[src/rtl/spi_pixel_sequencer.sv]
// Sequences the SPI slave shift core: synchronises cs/done, captures received pixels into
// a valid/ready stream and feeds filter results back to the core's transmit word via a 2-deep FIFO.
module spi_pixel_sequencer #(
    parameter int unsigned          WORD_SIZE = 24,
    parameter logic [WORD_SIZE-1:0] FILL_WORD = '0
) (
    input  logic                 clk_i,
    input  logic                 nreset_i,
    input  logic                 cs_i,
    input  logic                 rxtx_done_i,
    input  logic [WORD_SIZE-1:0] data_rx_i,
    output logic [WORD_SIZE-1:0] data_tx_o,
    output logic [WORD_SIZE-1:0] pix_o,
    output logic                 pix_valid_o,
    input  logic                 pix_ready_i,
    input  logic [WORD_SIZE-1:0] res_i,
    input  logic                 res_valid_i,
    output logic                 res_ready_o,
    output logic                 overrun_o,
    output logic                 underrun_o,
    output logic [7:0]           abort_cnt_o,
    output logic [15:0]          frame_cnt_o,
    input  logic                 err_clr_i
);

    localparam int unsigned FIFO_DEPTH = 2;
    localparam int unsigned CNT_W      = 2;

    typedef enum logic [1:0] {
        S_IDLE,
        S_ACTIVE,
        S_DONE
    } state_t;

    state_t state, state_nxt;

    logic cs_s1, cs_s2, cs_h;
    logic done_s1, done_s2, done_h;
    logic cs_rise_c, cs_fall_c, done_rise_c;
    logic capture_c, complete_c, abort_c;

    logic [WORD_SIZE-1:0] fifo_mem [FIFO_DEPTH];
    logic                 wr_ptr, rd_ptr;
    logic [CNT_W-1:0]     fifo_cnt;
    logic                 fifo_full_c, fifo_empty_c, push_c, pop_c;

    // Two-flop synchronisers plus a history flop for edge detection
    always_ff @(posedge clk_i or negedge nreset_i) begin
        if (!nreset_i) begin
            cs_s1   <= 1'b0;
            cs_s2   <= 1'b0;
            cs_h    <= 1'b0;
            done_s1 <= 1'b0;
            done_s2 <= 1'b0;
            done_h  <= 1'b0;
        end else begin
            cs_s1   <= cs_i;
            cs_s2   <= cs_s1;
            cs_h    <= cs_s2;
            done_s1 <= rxtx_done_i;
            done_s2 <= done_s1;
            done_h  <= done_s2;
        end
    end

    assign cs_rise_c   = cs_s2 & ~cs_h;
    assign cs_fall_c   = ~cs_s2 & cs_h;
    assign done_rise_c = done_s2 & ~done_h;

    always_ff @(posedge clk_i or negedge nreset_i) begin
        if (!nreset_i) state <= S_IDLE;
        else           state <= state_nxt;
    end

    // DONE leaves on a low synchronised cs so a simultaneous done/cs_fall still completes
    always_comb begin
        state_nxt  = state;
        capture_c  = 1'b0;
        complete_c = 1'b0;
        abort_c    = 1'b0;
        case (state)
            S_IDLE: begin
                if (cs_rise_c) state_nxt = S_ACTIVE;
            end
            S_ACTIVE: begin
                if (done_rise_c) begin
                    state_nxt = S_DONE;
                    capture_c = 1'b1;
                end else if (cs_fall_c) begin
                    state_nxt = S_IDLE;
                    abort_c   = 1'b1;
                end
            end
            S_DONE: begin
                if (!cs_s2) begin
                    state_nxt  = S_IDLE;
                    complete_c = 1'b1;
                end
            end
            default: state_nxt = S_IDLE;
        endcase
    end

    assign fifo_full_c  = (fifo_cnt == CNT_W'(FIFO_DEPTH));
    assign fifo_empty_c = (fifo_cnt == '0);
    assign res_ready_o  = ~fifo_full_c;
    assign push_c       = res_valid_i & ~fifo_full_c;
    assign pop_c        = complete_c & ~fifo_empty_c;

    always_ff @(posedge clk_i) begin
        if (push_c) fifo_mem[wr_ptr] <= res_i;
    end

    always_ff @(posedge clk_i or negedge nreset_i) begin
        if (!nreset_i) begin
            wr_ptr   <= 1'b0;
            rd_ptr   <= 1'b0;
            fifo_cnt <= '0;
        end else begin
            if (push_c) wr_ptr <= ~wr_ptr;
            if (pop_c)  rd_ptr <= ~rd_ptr;
            case ({push_c, pop_c})
                2'b10:   fifo_cnt <= fifo_cnt + CNT_W'(1);
                2'b01:   fifo_cnt <= fifo_cnt - CNT_W'(1);
                default: fifo_cnt <= fifo_cnt;
            endcase
        end
    end

    // Pixel stream, transmit word, sticky flags and counters; set events win over clear
    always_ff @(posedge clk_i or negedge nreset_i) begin
        if (!nreset_i) begin
            pix_o       <= '0;
            pix_valid_o <= 1'b0;
            overrun_o   <= 1'b0;
            underrun_o  <= 1'b0;
            data_tx_o   <= FILL_WORD;
            abort_cnt_o <= '0;
            frame_cnt_o <= '0;
        end else begin
            if (capture_c) begin
                pix_o       <= data_rx_i;
                pix_valid_o <= 1'b1;
            end else if (pix_valid_o && pix_ready_i) begin
                pix_valid_o <= 1'b0;
            end

            if (capture_c && pix_valid_o && !pix_ready_i) overrun_o <= 1'b1;
            else if (err_clr_i)                           overrun_o <= 1'b0;

            if (complete_c && fifo_empty_c) underrun_o <= 1'b1;
            else if (err_clr_i)             underrun_o <= 1'b0;

            if (complete_c) begin
                data_tx_o   <= fifo_empty_c ? FILL_WORD : fifo_mem[rd_ptr];
                frame_cnt_o <= frame_cnt_o + 16'(1);
            end

            if (abort_c) begin
                if (abort_cnt_o != 8'hFF) abort_cnt_o <= abort_cnt_o + 8'(1);
            end else if (err_clr_i) begin
                abort_cnt_o <= '0;
            end
        end
    end

endmodule
[config.mk]
export PLATFORM = ihp-sg13g2
export DESIGN_NAME = spi_pixel_sequencer
export DESIGN_NICKNAME = d
export VERILOG_FILES = /design/src/rtl/spi_pixel_sequencer.sv
export SDC_FILE = /design/constraint.sdc
export NUM_CORES = 1
export LEC_CHECK = 0
export BUFFER_PORTS_ARGS = -buffer_cell sg13g2_buf_2
export CORE_UTILIZATION = 45
export CTS_BUF_LIST = sg13g2_buf_4 sg13g2_buf_8
export DETAILED_ROUTE_END_ITERATION = 12
export PLACE_DENSITY = 0.8
export SYNTH_ARGS = -nofsm -noshare
export SYNTH_HDL_FRONTEND = slang
export SYNTH_SLANG_ARGS = --single-unit
[constraint.sdc]
create_clock -name clk_i -period 1.3 [get_ports clk_i]
set_clock_uncertainty 0.05 [all_clocks]
set_input_delay 0.195 -clock clk_i [delete_from_list [all_inputs] [get_ports clk_i]]
set_output_delay 0.195 -clock clk_i [all_outputs]
set_load 0.005 [all_outputs]
# --- After elaboration in Yosys (flattened, before gate mapping) ---
# Memories as Yosys holds them, arrays and structs flattened.
# Index checks and enable logic that the tools add are counted.
classes:
  bitwise_logic: 12
  n_addsub: 4
  mux: 24
  eq_ne: 10
  reduce_logical: 14
op_table:
  columns: ["cell", "count"]
  rows:
  - ["two-way mux 24 bit", 1]
  - ["two-way mux 8 bit", 3]
  - ["adder 16 x 1 -> 16 bit, second input constant", 1]
  - ["two-way mux 1 bit", 14]
  - ["nonzero test 2 bit", 5]
  - ["adder 8 x 1 -> 8 bit, second input constant", 1]
  - ["two-way mux 2 bit", 4]
  - ["!= test 8 bit, second input constant", 1]
  - ["inverter 1 bit", 7]
  - ["== test 2 bit, second input constant", 3]
  - ["case mux 2 bit (3 select lines)", 1]
  - ["AND 1 bit", 5]
  - ["== test 2 x 1 -> 1 bit, second input constant", 2]
  - ["logical AND 1 bit", 4]
  - ["logical NOT 2 bit", 2]
  - ["!= test 2 bit, second input constant", 2]
  - ["case mux 2 bit (2 select lines)", 1]
  - ["!= test 3 bit, second input constant", 1]
  - ["AND reduction 3 bit", 1]
  - ["adder 2 x 1 -> 2 bit, second input constant", 1]
  - ["!= test 2 x 1 -> 1 bit, second input constant", 1]
  - ["AND reduction 2 bit", 1]
  - ["subtractor 2 x 1 -> 2 bit, second input constant", 1]
  - ["logical NOT 1 bit", 1]
totals:
  n_memories: 1
  in_bits: 55
  mem_bits_rw: 48
  elab_cells: 82
  reg_bits: 87
  out_inout_bits: 76
mem_list:
  columns: ["name", "words", "word_bits", "rd", "rd_clocked_by_memory_dff", "write_ports", "line_no", "rtl"]
  rows:
  - ["fifo_mem", 2, 24, 1, 0, 1, "42", "logic [WORD_SIZE-1:0] fifo_mem [FIFO_DEPTH];"]

# --- Depth between registers and ports, before layout ---
# Gate-level depths: netlist of the first run.
depth:
  word_depth: 7
  mapped_depth: 6
  mapped_depth_nobuf: 4

# --- Least setup slack after synthesis of the first run ---
# No wires, ideal clock.
synth_timing:
  kind: "flip-flop to flip-flop"
  from: "register fifo_cnt[0]"
  to: "memory fifo_mem[0][10]"
  path_slack_ps: 265
  arrival_ps: 863
  stages_incl_launch_ff: 6
  t_required_ps: 1128
  synth_period_minus_slack_ps: 1035
  setup_time_ps: 122
  path_buffers: 1
  path_cell_list: "dfrbpq_1 nand2b_1 nand2_1 nor2_2 buf_8 mux2_1"
synth_via:
  elab_chain_cells: 5
synth_lines:
  columns: ["item", "line_no", "rtl"]
  rows:
  - ["start, declared", "44", "logic [CNT_W-1:0] fifo_cnt;"]
  - ["start signal, assigned", "123", "2'b10: fifo_cnt <= fifo_cnt + CNT_W'(1);"]
  - ["start signal, assigned", "124", "2'b01: fifo_cnt <= fifo_cnt - CNT_W'(1);"]
  - ["start signal, assigned", "125", "default: fifo_cnt <= fifo_cnt;"]
  - ["== test 2 bit", "104", "assign fifo_full_c = (fifo_cnt == CNT_W'(FIFO_DEPTH));"]
  - ["inverter 1 bit", null, null]
  - ["named net res_ready_o", "18", "output logic res_ready_o,"]
  - ["AND 1 bit", "107", "assign push_c = res_valid_i & ~fifo_full_c;"]
  - ["two-way mux 1 bit", "111", "if (push_c) fifo_mem[wr_ptr] <= res_i;"]
  - ["two-way mux 1 bit (implied by the code)", "111", null]
  - ["end, declared", "42", null]
# The timed path passes the listed nets, and every way through them passes these cells.

# --- Worst setup path after layout of the first run ---
layout_timing:
  from: "register abort_cnt_o[0]"
  to: "register abort_cnt_o[5]"
layout_via:
  elab_chain_cells: 3
  word_cells_on_any_way: 6
  cone_classes: "add/sub: 1; eq/ne: 2; mux: 2; reduce/logical: 1"
layout_lines:
  columns: ["item", "line_no", "rtl"]
  rows:
  - ["start, declared", "21", "output logic [7:0] abort_cnt_o,"]
  - ["start signal, assigned", "160", "if (abort_cnt_o != 8'hFF) abort_cnt_o <= abort_cnt_o + 8'(1);"]
  - ["adder 8 x 1 -> 8 bit / != test 8 bit (equally long branches)", "160", null]
  - ["two-way mux 8 bit / != test 2 x 1 -> 1 bit (equally long branches)", null, null]
  - ["two-way mux 8 bit / AND reduction 2 bit (equally long branches)", null, null]
# Parallel ways exist; a longest one is shown, timed or not. The select of a mux whose other input is x is not followed.
# A chain may end at the register's enable or synchronous reset.

==> flow_summary.json, run 1 <==
{
  "run_status": "finished with violations",
  "failed_checks": "fanout limit",
  "reg2reg_depth": 5,
  "end_kind": "flip-flop",
  "yosys_most_used_dff": "sg13g2_dfrbpq_1",
  "final_common_cell": "sg13g2_buf_2",
  "post-route-period-util": 0.9318,
  "via_count": 3983,
  "initialDrtViolationCount": 210,
  "max_stage_delay_ps": 260,
  "global_route_wire_length_before_repair_mm": 30.24,
  "post_synth.cell_area_avg_um2": 22.96,
  "detail_route.wirelength.metal2_mm": 10.81,
  "fin_crit_ps": 1211,
  "synth-seq-cells": 135,
  "vdd.ir_drop.worst_mv": 9.901,
  "maxcap_violations": 0,
  "power_mw": 15.24,
  "maxClockFrequency_mhz": 825.5,
  "die_x_um": 185.9,
  "tritoncts_num_sinks": 135,
  "portBuffers": 130,
  "worst-endpoint-arrival_ps": 1320,
  "netlist_area_mm2": 0.01024,
  "hpwl_mm": 15.28,
  "min_delay_path_depth": 2,
  "viasPerCell": 5.690,
  "fanout_violations": 1,
  "cts_buffers": 49,
  "grt-ovfl-total": 0,
  "wl_metal3_mm": 8.912,
  "gr-usage-all-layers": 0.07771,
  "critPathKind": "flip-flop to flip-flop",
  "cp.required_ps": 1410,
  "tap_cells": 0,
  "finish.net_count": 750,
  "die_h_um": 185.9,
  "clkSlewWorstSetupHoldPaths_ps": 30,
  "timing.final.max_slew_violations": 0,
  "cpLargestDelayFamily": "simple AND/OR/NAND/NOR gates",
  "transition_time_of_the_tightest_slew_check_pin_ps": 312.8,
  "metal4RoutedLength_um": 249,
  "drive_above_1_share": 0.2914,
  "worst_setup_startpoint": "abort_cnt_o[0]$_DFFE_PN0P_",
  "wl_per_cell_um": 28.52,
  "ys_seq_area_frac": 0.6458,
  "number_of_rows_in_the_core_area": 39,
  "antenna_left": 0,
  "ys_types": 33,
  "setup-tns-final_ps": 0,
  "area_delta_synth_final_pct": 27.87,
  "power.leakage_nw": 669.1,
  "grt_antenna_before_repair": 0,
  "critPathLaunchType": "flip-flop",
  "route.top_layer_used": "Metal4",
  "ff2ff_setup_slack_ps": 90,
  "cts-root-to-sink-buffers": 3,
  "critPathMaxFanout": 5,
  "grt_max_degree": 17,
  "synthesis.instances": 446,
  "critical_path.reg2reg.startpoint": "abort_cnt_o[0]$_DFFE_PN0P_",
  "core-area_mm2": 0.02215,
  "worst_setup_path_endpoint": "abort_cnt_o[5]$_DFFE_PN0P_",
  "cts_max_level": 5,
  "drcViolationCount": 0,
  "critPathBufInv": 1,
  "initial_core_util": 0.4624,
  "hold_violations": 0,
  "rsz_0062_raised_after_global_routing": "no",
  "boundaryPins": 131,
  "total_power_divided_by_cell_area_mw_per_mm2": 1164,
  "cp_slowest_cell": "sg13g2_nor4_2",
  "path_class_of_the_lowest_slack_min_delay_path": "primary input to flip-flop",
  "worstSkewPairLatency_ps": 300,
  "setup_viol": 0,
  "tritoncts": "built",
  "cts-root-buf": "sg13g2_buf_8",
  "first_pass_iters": 4,
  "antenna_cells_inserted": 0,
  "postRouteWirelength_mm": 19.97,
  "yosys_warnings": 1,
  "timing.critical_path.depth": 5,
  "worst_r2r_endpoint": "abort_cnt_o[5]$_DFFE_PN0P_",
  "floorplan.die_area_mm2": 0.03454,
  "mostFrequentLayoutCells": "145 x sg13g2_buf_2, 135 x sg13g2_dfrbpq_1, 74 x sg13g2_mux2_1",
  "relSlewSlack": 0.8753,
  "globalplace.congestion": 0.5013,
  "worstPathCellList": "nand3_1, nor4_2, buf_1, a21oi_1, nor3_1",
  "first_global_vias": 4270
}
flip-flops by register name, summed over array words and instances, names as in the netlist:
signal       cells
abort_cnt_o      8
cs_h             1
cs_s1            1
cs_s2            1
data_tx_o       24
done_h           1
done_s1          1
done_s2          1
fifo_cnt         2
fifo_mem        48
frame_cnt_o     16
overrun_o        1
pix_o           24
pix_valid_o      1
rd_ptr           1
state            2
underrun_o       1
wr_ptr           1
routing by layer:
metal,vias to the layer above,track usage
Metal5,-,0
Metal4,0,0
Metal3,51,0.1204
Metal2,1827,0.1984
Metal1,2105,-
synthesized netlist by cell type, types with 3 or more instances:
cell / count / area share
sg13g2_dfrbpq_1: 135 / 0.65
sg13g2_mux2_1: 74 / 0.13
sg13g2_nand2_1: 35 / 0.025
sg13g2_a21oi_1: 33 / 0.029
sg13g2_nor2b_1: 28 / 0.025
sg13g2_o21ai_1: 27 / 0.024
sg13g2_xnor2_1: 16 / 0.023
sg13g2_buf_2: 12 / 0.011
sg13g2_buf_1: 11 / 0.0078
sg13g2_nand4_1: 9 / 0.0096
sg13g2_and2_1: 7 / 0.0062
sg13g2_nand2b_1: 7 / 0.0062
sg13g2_nand3_1: 7 / 0.0062
sg13g2_nor2_1: 7 / 0.0050
sg13g2_inv_1: 6 / 0.0032
sg13g2_a221oi_1: 4 / 0.0057
sg13g2_nor3_1: 3 / 0.0027
where the power goes:
| part | switching (mW) | internal (mW) |
|---|---|---|
| Combinational | 1.16 | 1.57 |
| Clock | 1.33 | 2.77 |
| Sequential | 0.596 | 7.83 |
worst min path at each step:
| stage | start | end | slack, ps |
|---|---|---|---|
| after floorplan | cs_s1$_DFF_PN0_ | cs_s2$_DFF_PN0_ | 130 |
| after global placement | done_s1$_DFF_PN0_ | done_s2$_DFF_PN0_ | 140 |
| after detailed placement | done_s1$_DFF_PN0_ | done_s2$_DFF_PN0_ | 140 |
| after CTS | err_clr_i | abort_cnt_o[4]$_DFFE_PN0P_ | 20 |
| after global routing | err_clr_i | abort_cnt_o[1]$_DFFE_PN0P_ | 8 |
| final | err_clr_i | abort_cnt_o[4]$_DFFE_PN0P_ | 30 |
cell families (layout without fill, tap and decap cells):
group,after synthesis,after routing,synth area share
AO/OA/AOI/OAI,66,66,0.06130
XOR/XNOR,18,18,0.02551
buffers and inverters,32,239,0.02764
flip-flops,135,135,0.6458
multiplexers,75,75,0.1331
other,1,48,0.0007087
AND/OR/NAND/NOR,119,119,0.1060
worst register-to-register path, delay by kind of cell (launching register included):
family                 cells  stage delay [ps]
AND/OR/NAND/NOR            3              570
buffers and inverters      1              140
flip-flops                 1              220
AO/OA/AOI/OAI              1               90
layout make-up:
type / instances / area, um^2
Fill cell: 1088 / 9054
Sequential cell: 135 / 6613
Multi-Input combinational cell: 278 / 3340
Timing Repair Buffer: 177 / 1566
Clock buffer: 49 / 1156
Tie cell: 48 / 348.4
Clock inverter: 7 / 38.10
Inverter: 6 / 32.66
repair_timing:
item | CTS | global route
setup endpoints to repair | 0 | 12
endpoints found under the hold margin | 2 | 0
resized for setup | 0 | 2
hold buffers | 2 | 0
setup buffers | 0 | 1
per-stage QoR:
step	instance area, um^2	util	instances	hold slack, ps	worst slack, ps
2_1_floorplan	10580	-	493	133.6	264.9
5_1_grt	13090	0.5912	700	8.172	0.7356
3_3_place_gp	11860	0.5353	641	139.8	135.3
4_1_cts	13080	0.5906	699	16.53	77.01
3_5_place_dp	11860	0.5353	641	137.8	70.96
6_report	13090	0.5912	700	32.31	88.66
No activity file was read; power rests on OpenSTA's default activity.
==> run 2: changes to the inputs <==
--- a/config.mk
+++ b/config.mk
@@ -7,8 +7,9 @@
 export LEC_CHECK = 0
 export BUFFER_PORTS_ARGS = -buffer_cell sg13g2_buf_2
 export CORE_UTILIZATION = 45
-export CTS_BUF_LIST = sg13g2_buf_4 sg13g2_buf_8
+export CTS_BUF_LIST = sg13g2_buf_8
 export DETAILED_ROUTE_END_ITERATION = 12
+export GPL_TIMING_DRIVEN = 0
 export PLACE_DENSITY = 0.8
 export SYNTH_ARGS = -nofsm -noshare
 export SYNTH_HDL_FRONTEND = slang
==> flow_summary.json, run 2 (synthesized netlist as in run 1, its figures left out) <==
{
  "drcViolationCount": 0,
  "area_delta_synth_final_pct": 30.42,
  "antenna_left": 0,
  "fanout_violations": 1,
  "maxClockFrequency_mhz": 815.0,
  "largest_reg_flops": 48,
  "transition_time_of_the_tightest_slew_check_pin_ps": 291.8,
  "total_power_divided_by_cell_area_mw_per_mm2": 1156,
  "maxcap_violations": 0,
  "finish.net_count": 771,
  "timing.final.max_slew_violations": 0,
  "power_mw": 15.43,
  "viasPerCell": 5.678,
  "mostFrequentLayoutCells": "149 x sg13g2_buf_2, 131 x sg13g2_dfrbpq_1, 74 x sg13g2_mux2_1",
  "place_worst_setup_slack_ps": -165.5,
  "post-route-period-util": 0.9439,
  "setup_viol": 0,
  "core-area_mm2": 0.02215,
  "grt_antenna_before_repair": 0,
  "first_pass_iters": 5,
  "end_kind": "flip-flop",
  "final.setup.worst_slack_ps": 72.95,
  "relSlewSlack": 0.8836,
  "path_class_of_the_lowest_slack_min_delay_path": "primary input to flip-flop",
  "postRouteWirelength_mm": 20.50,
  "area_used_by_sequential_logic_in_the_layout_mm2": 0.006621,
  "ff2ff_setup_slack_ps": 70,
  "cts_max_level": 5,
  "floorplan.die_area_mm2": 0.03454,
  "number_of_rows_in_the_core_area": 39,
  "portBuffers": 130,
  "grt_max_degree": 17,
  "rsz_0062_raised_after_global_routing": "no",
  "vdd.ir_drop.worst_mv": 9.751,
  "wl_per_cell_um": 28.43,
  "die_h_um": 185.9,
  "fin_crit_ps": 1227,
  "grt-ovfl-total": 0,
  "worstSkewPairLatency_ps": 300,
  "cts-root-to-sink-buffers": 3,
  "first_global_vias": 4354,
  "clkSlewWorstSetupHoldPaths_ps": 30,
  "tritoncts_num_sinks": 135,
  "antenna_cells_inserted": 0,
  "power.leakage_nw": 653.4,
  "worst-endpoint-arrival_ps": 1350,
  "hpwl_mm": 15.40,
  "globalplace.congestion": 0.5065,
  "die_x_um": 185.9,
  "run_status": "finished with violations",
  "cts_buffers": 49,
  "tap_cells": 0,
  "drive_above_1_share": 0.3065,
  "failed_checks": "fanout limit",
  "hold_violations": 0,
  "cts-root-buf": "sg13g2_buf_8",
  "boundaryPins": 131,
  "tritoncts": "built",
  "critPathMaxFanout": 8,
  "global_route_wire_length_before_repair_mm": 31.13,
  "initial_core_util": 0.4624,
  "via_count": 4094,
  "register_bank_with_the_most_flops": "fifo_mem",
  "final_common_cell": "sg13g2_buf_2",
  "critPathKind": "flip-flop to flip-flop",
  "initialDrtViolationCount": 225,
  "largest_registers": "fifo_mem: 48 flops, data_tx_o: 24 flops, pix_o: 24 flops",
  "setup-tns-final_ps": 0,
  "gr-usage-all-layers": 0.08049,
  "cp.required_ps": 1420,
  "final.fill_count": 1086,
  "area_of_the_multi_input_gates_mm2": 0.003342,
  "critPathLaunchType": "flip-flop"
}
run 2: final cells by class:
type                       instances  area share
sequential                       135      0.4957
inverter                           6    0.002445
tie                               48     0.02608
clock buffer                      49     0.08654
clock inverter                     7    0.002853
multi-input combinational        278      0.2502
timing repair buffer             172      0.1170
buffer                            26     0.01915
run 2: path summary, 6_finish.rpt:
kind / from / end / cells after the start
max in group asynchronous: nreset_i / cs_s1$_DFF_PN0_ / 4
min: err_clr_i / abort_cnt_o[3]$_DFFE_PN0P_ / 2
max: fifo_cnt[0]$_DFFE_PN0P_ / fifo_mem[0][16]$_DFFE_PP_ / 6
min in group asynchronous: nreset_i / pix_o[14]$_DFFE_PN0P_ / 3
max reg2reg: fifo_cnt[0]$_DFFE_PN0P_ / fifo_mem[0][16]$_DFFE_PP_ / 6
min reg2reg: cs_s1$_DFF_PN0_ / cs_s2$_DFF_PN0_ / 0
run 2: timing repair:
item                                   in CTS  in global routing
endpoints found under the hold margin       2                  0
setup buffers                               5                  4
resized for setup                          12                 13
setup endpoints to repair                  66                 70
hold buffers                                2                  0
pin swaps                                   4                  6
run 2: power by group:
part | switching (mW) | internal [mW] | total (mW)
Combinational | 1.24 | 1.68 | 2.92
Clock | 1.35 | 2.77 | 4.12
Sequential | 0.560 | 7.84 | 8.40
run 2: worst max-delay path: stages, from the launching register on:
cell             delay (ps)
sg13g2_dfrbpq_1         220
sg13g2_nand2b_2         140
sg13g2_nand2_1          100
sg13g2_nor2_2           160
sg13g2_buf_8            120
sg13g2_buf_4            130
sg13g2_mux2_1           180
run 2: per-stage QoR:
step,hold slack [ps],area (um^2),std cells,util
floorplan,133.6,10580,493,-
global placement,136.9,11760,623,0.5310
detailed placement,134.2,11990,654,0.5412
CTS,9.430,13270,717,0.5993
global route,8.614,13360,721,0.6030
finish,29.71,13360,721,0.6030
run 2: routing by layer:
layer / global-route usage / wire length [um]
Metal5: 0 / 0
Metal4: 0 / 263
Metal2: 0.2030 / 10910
Metal3: 0.1267 / 9320
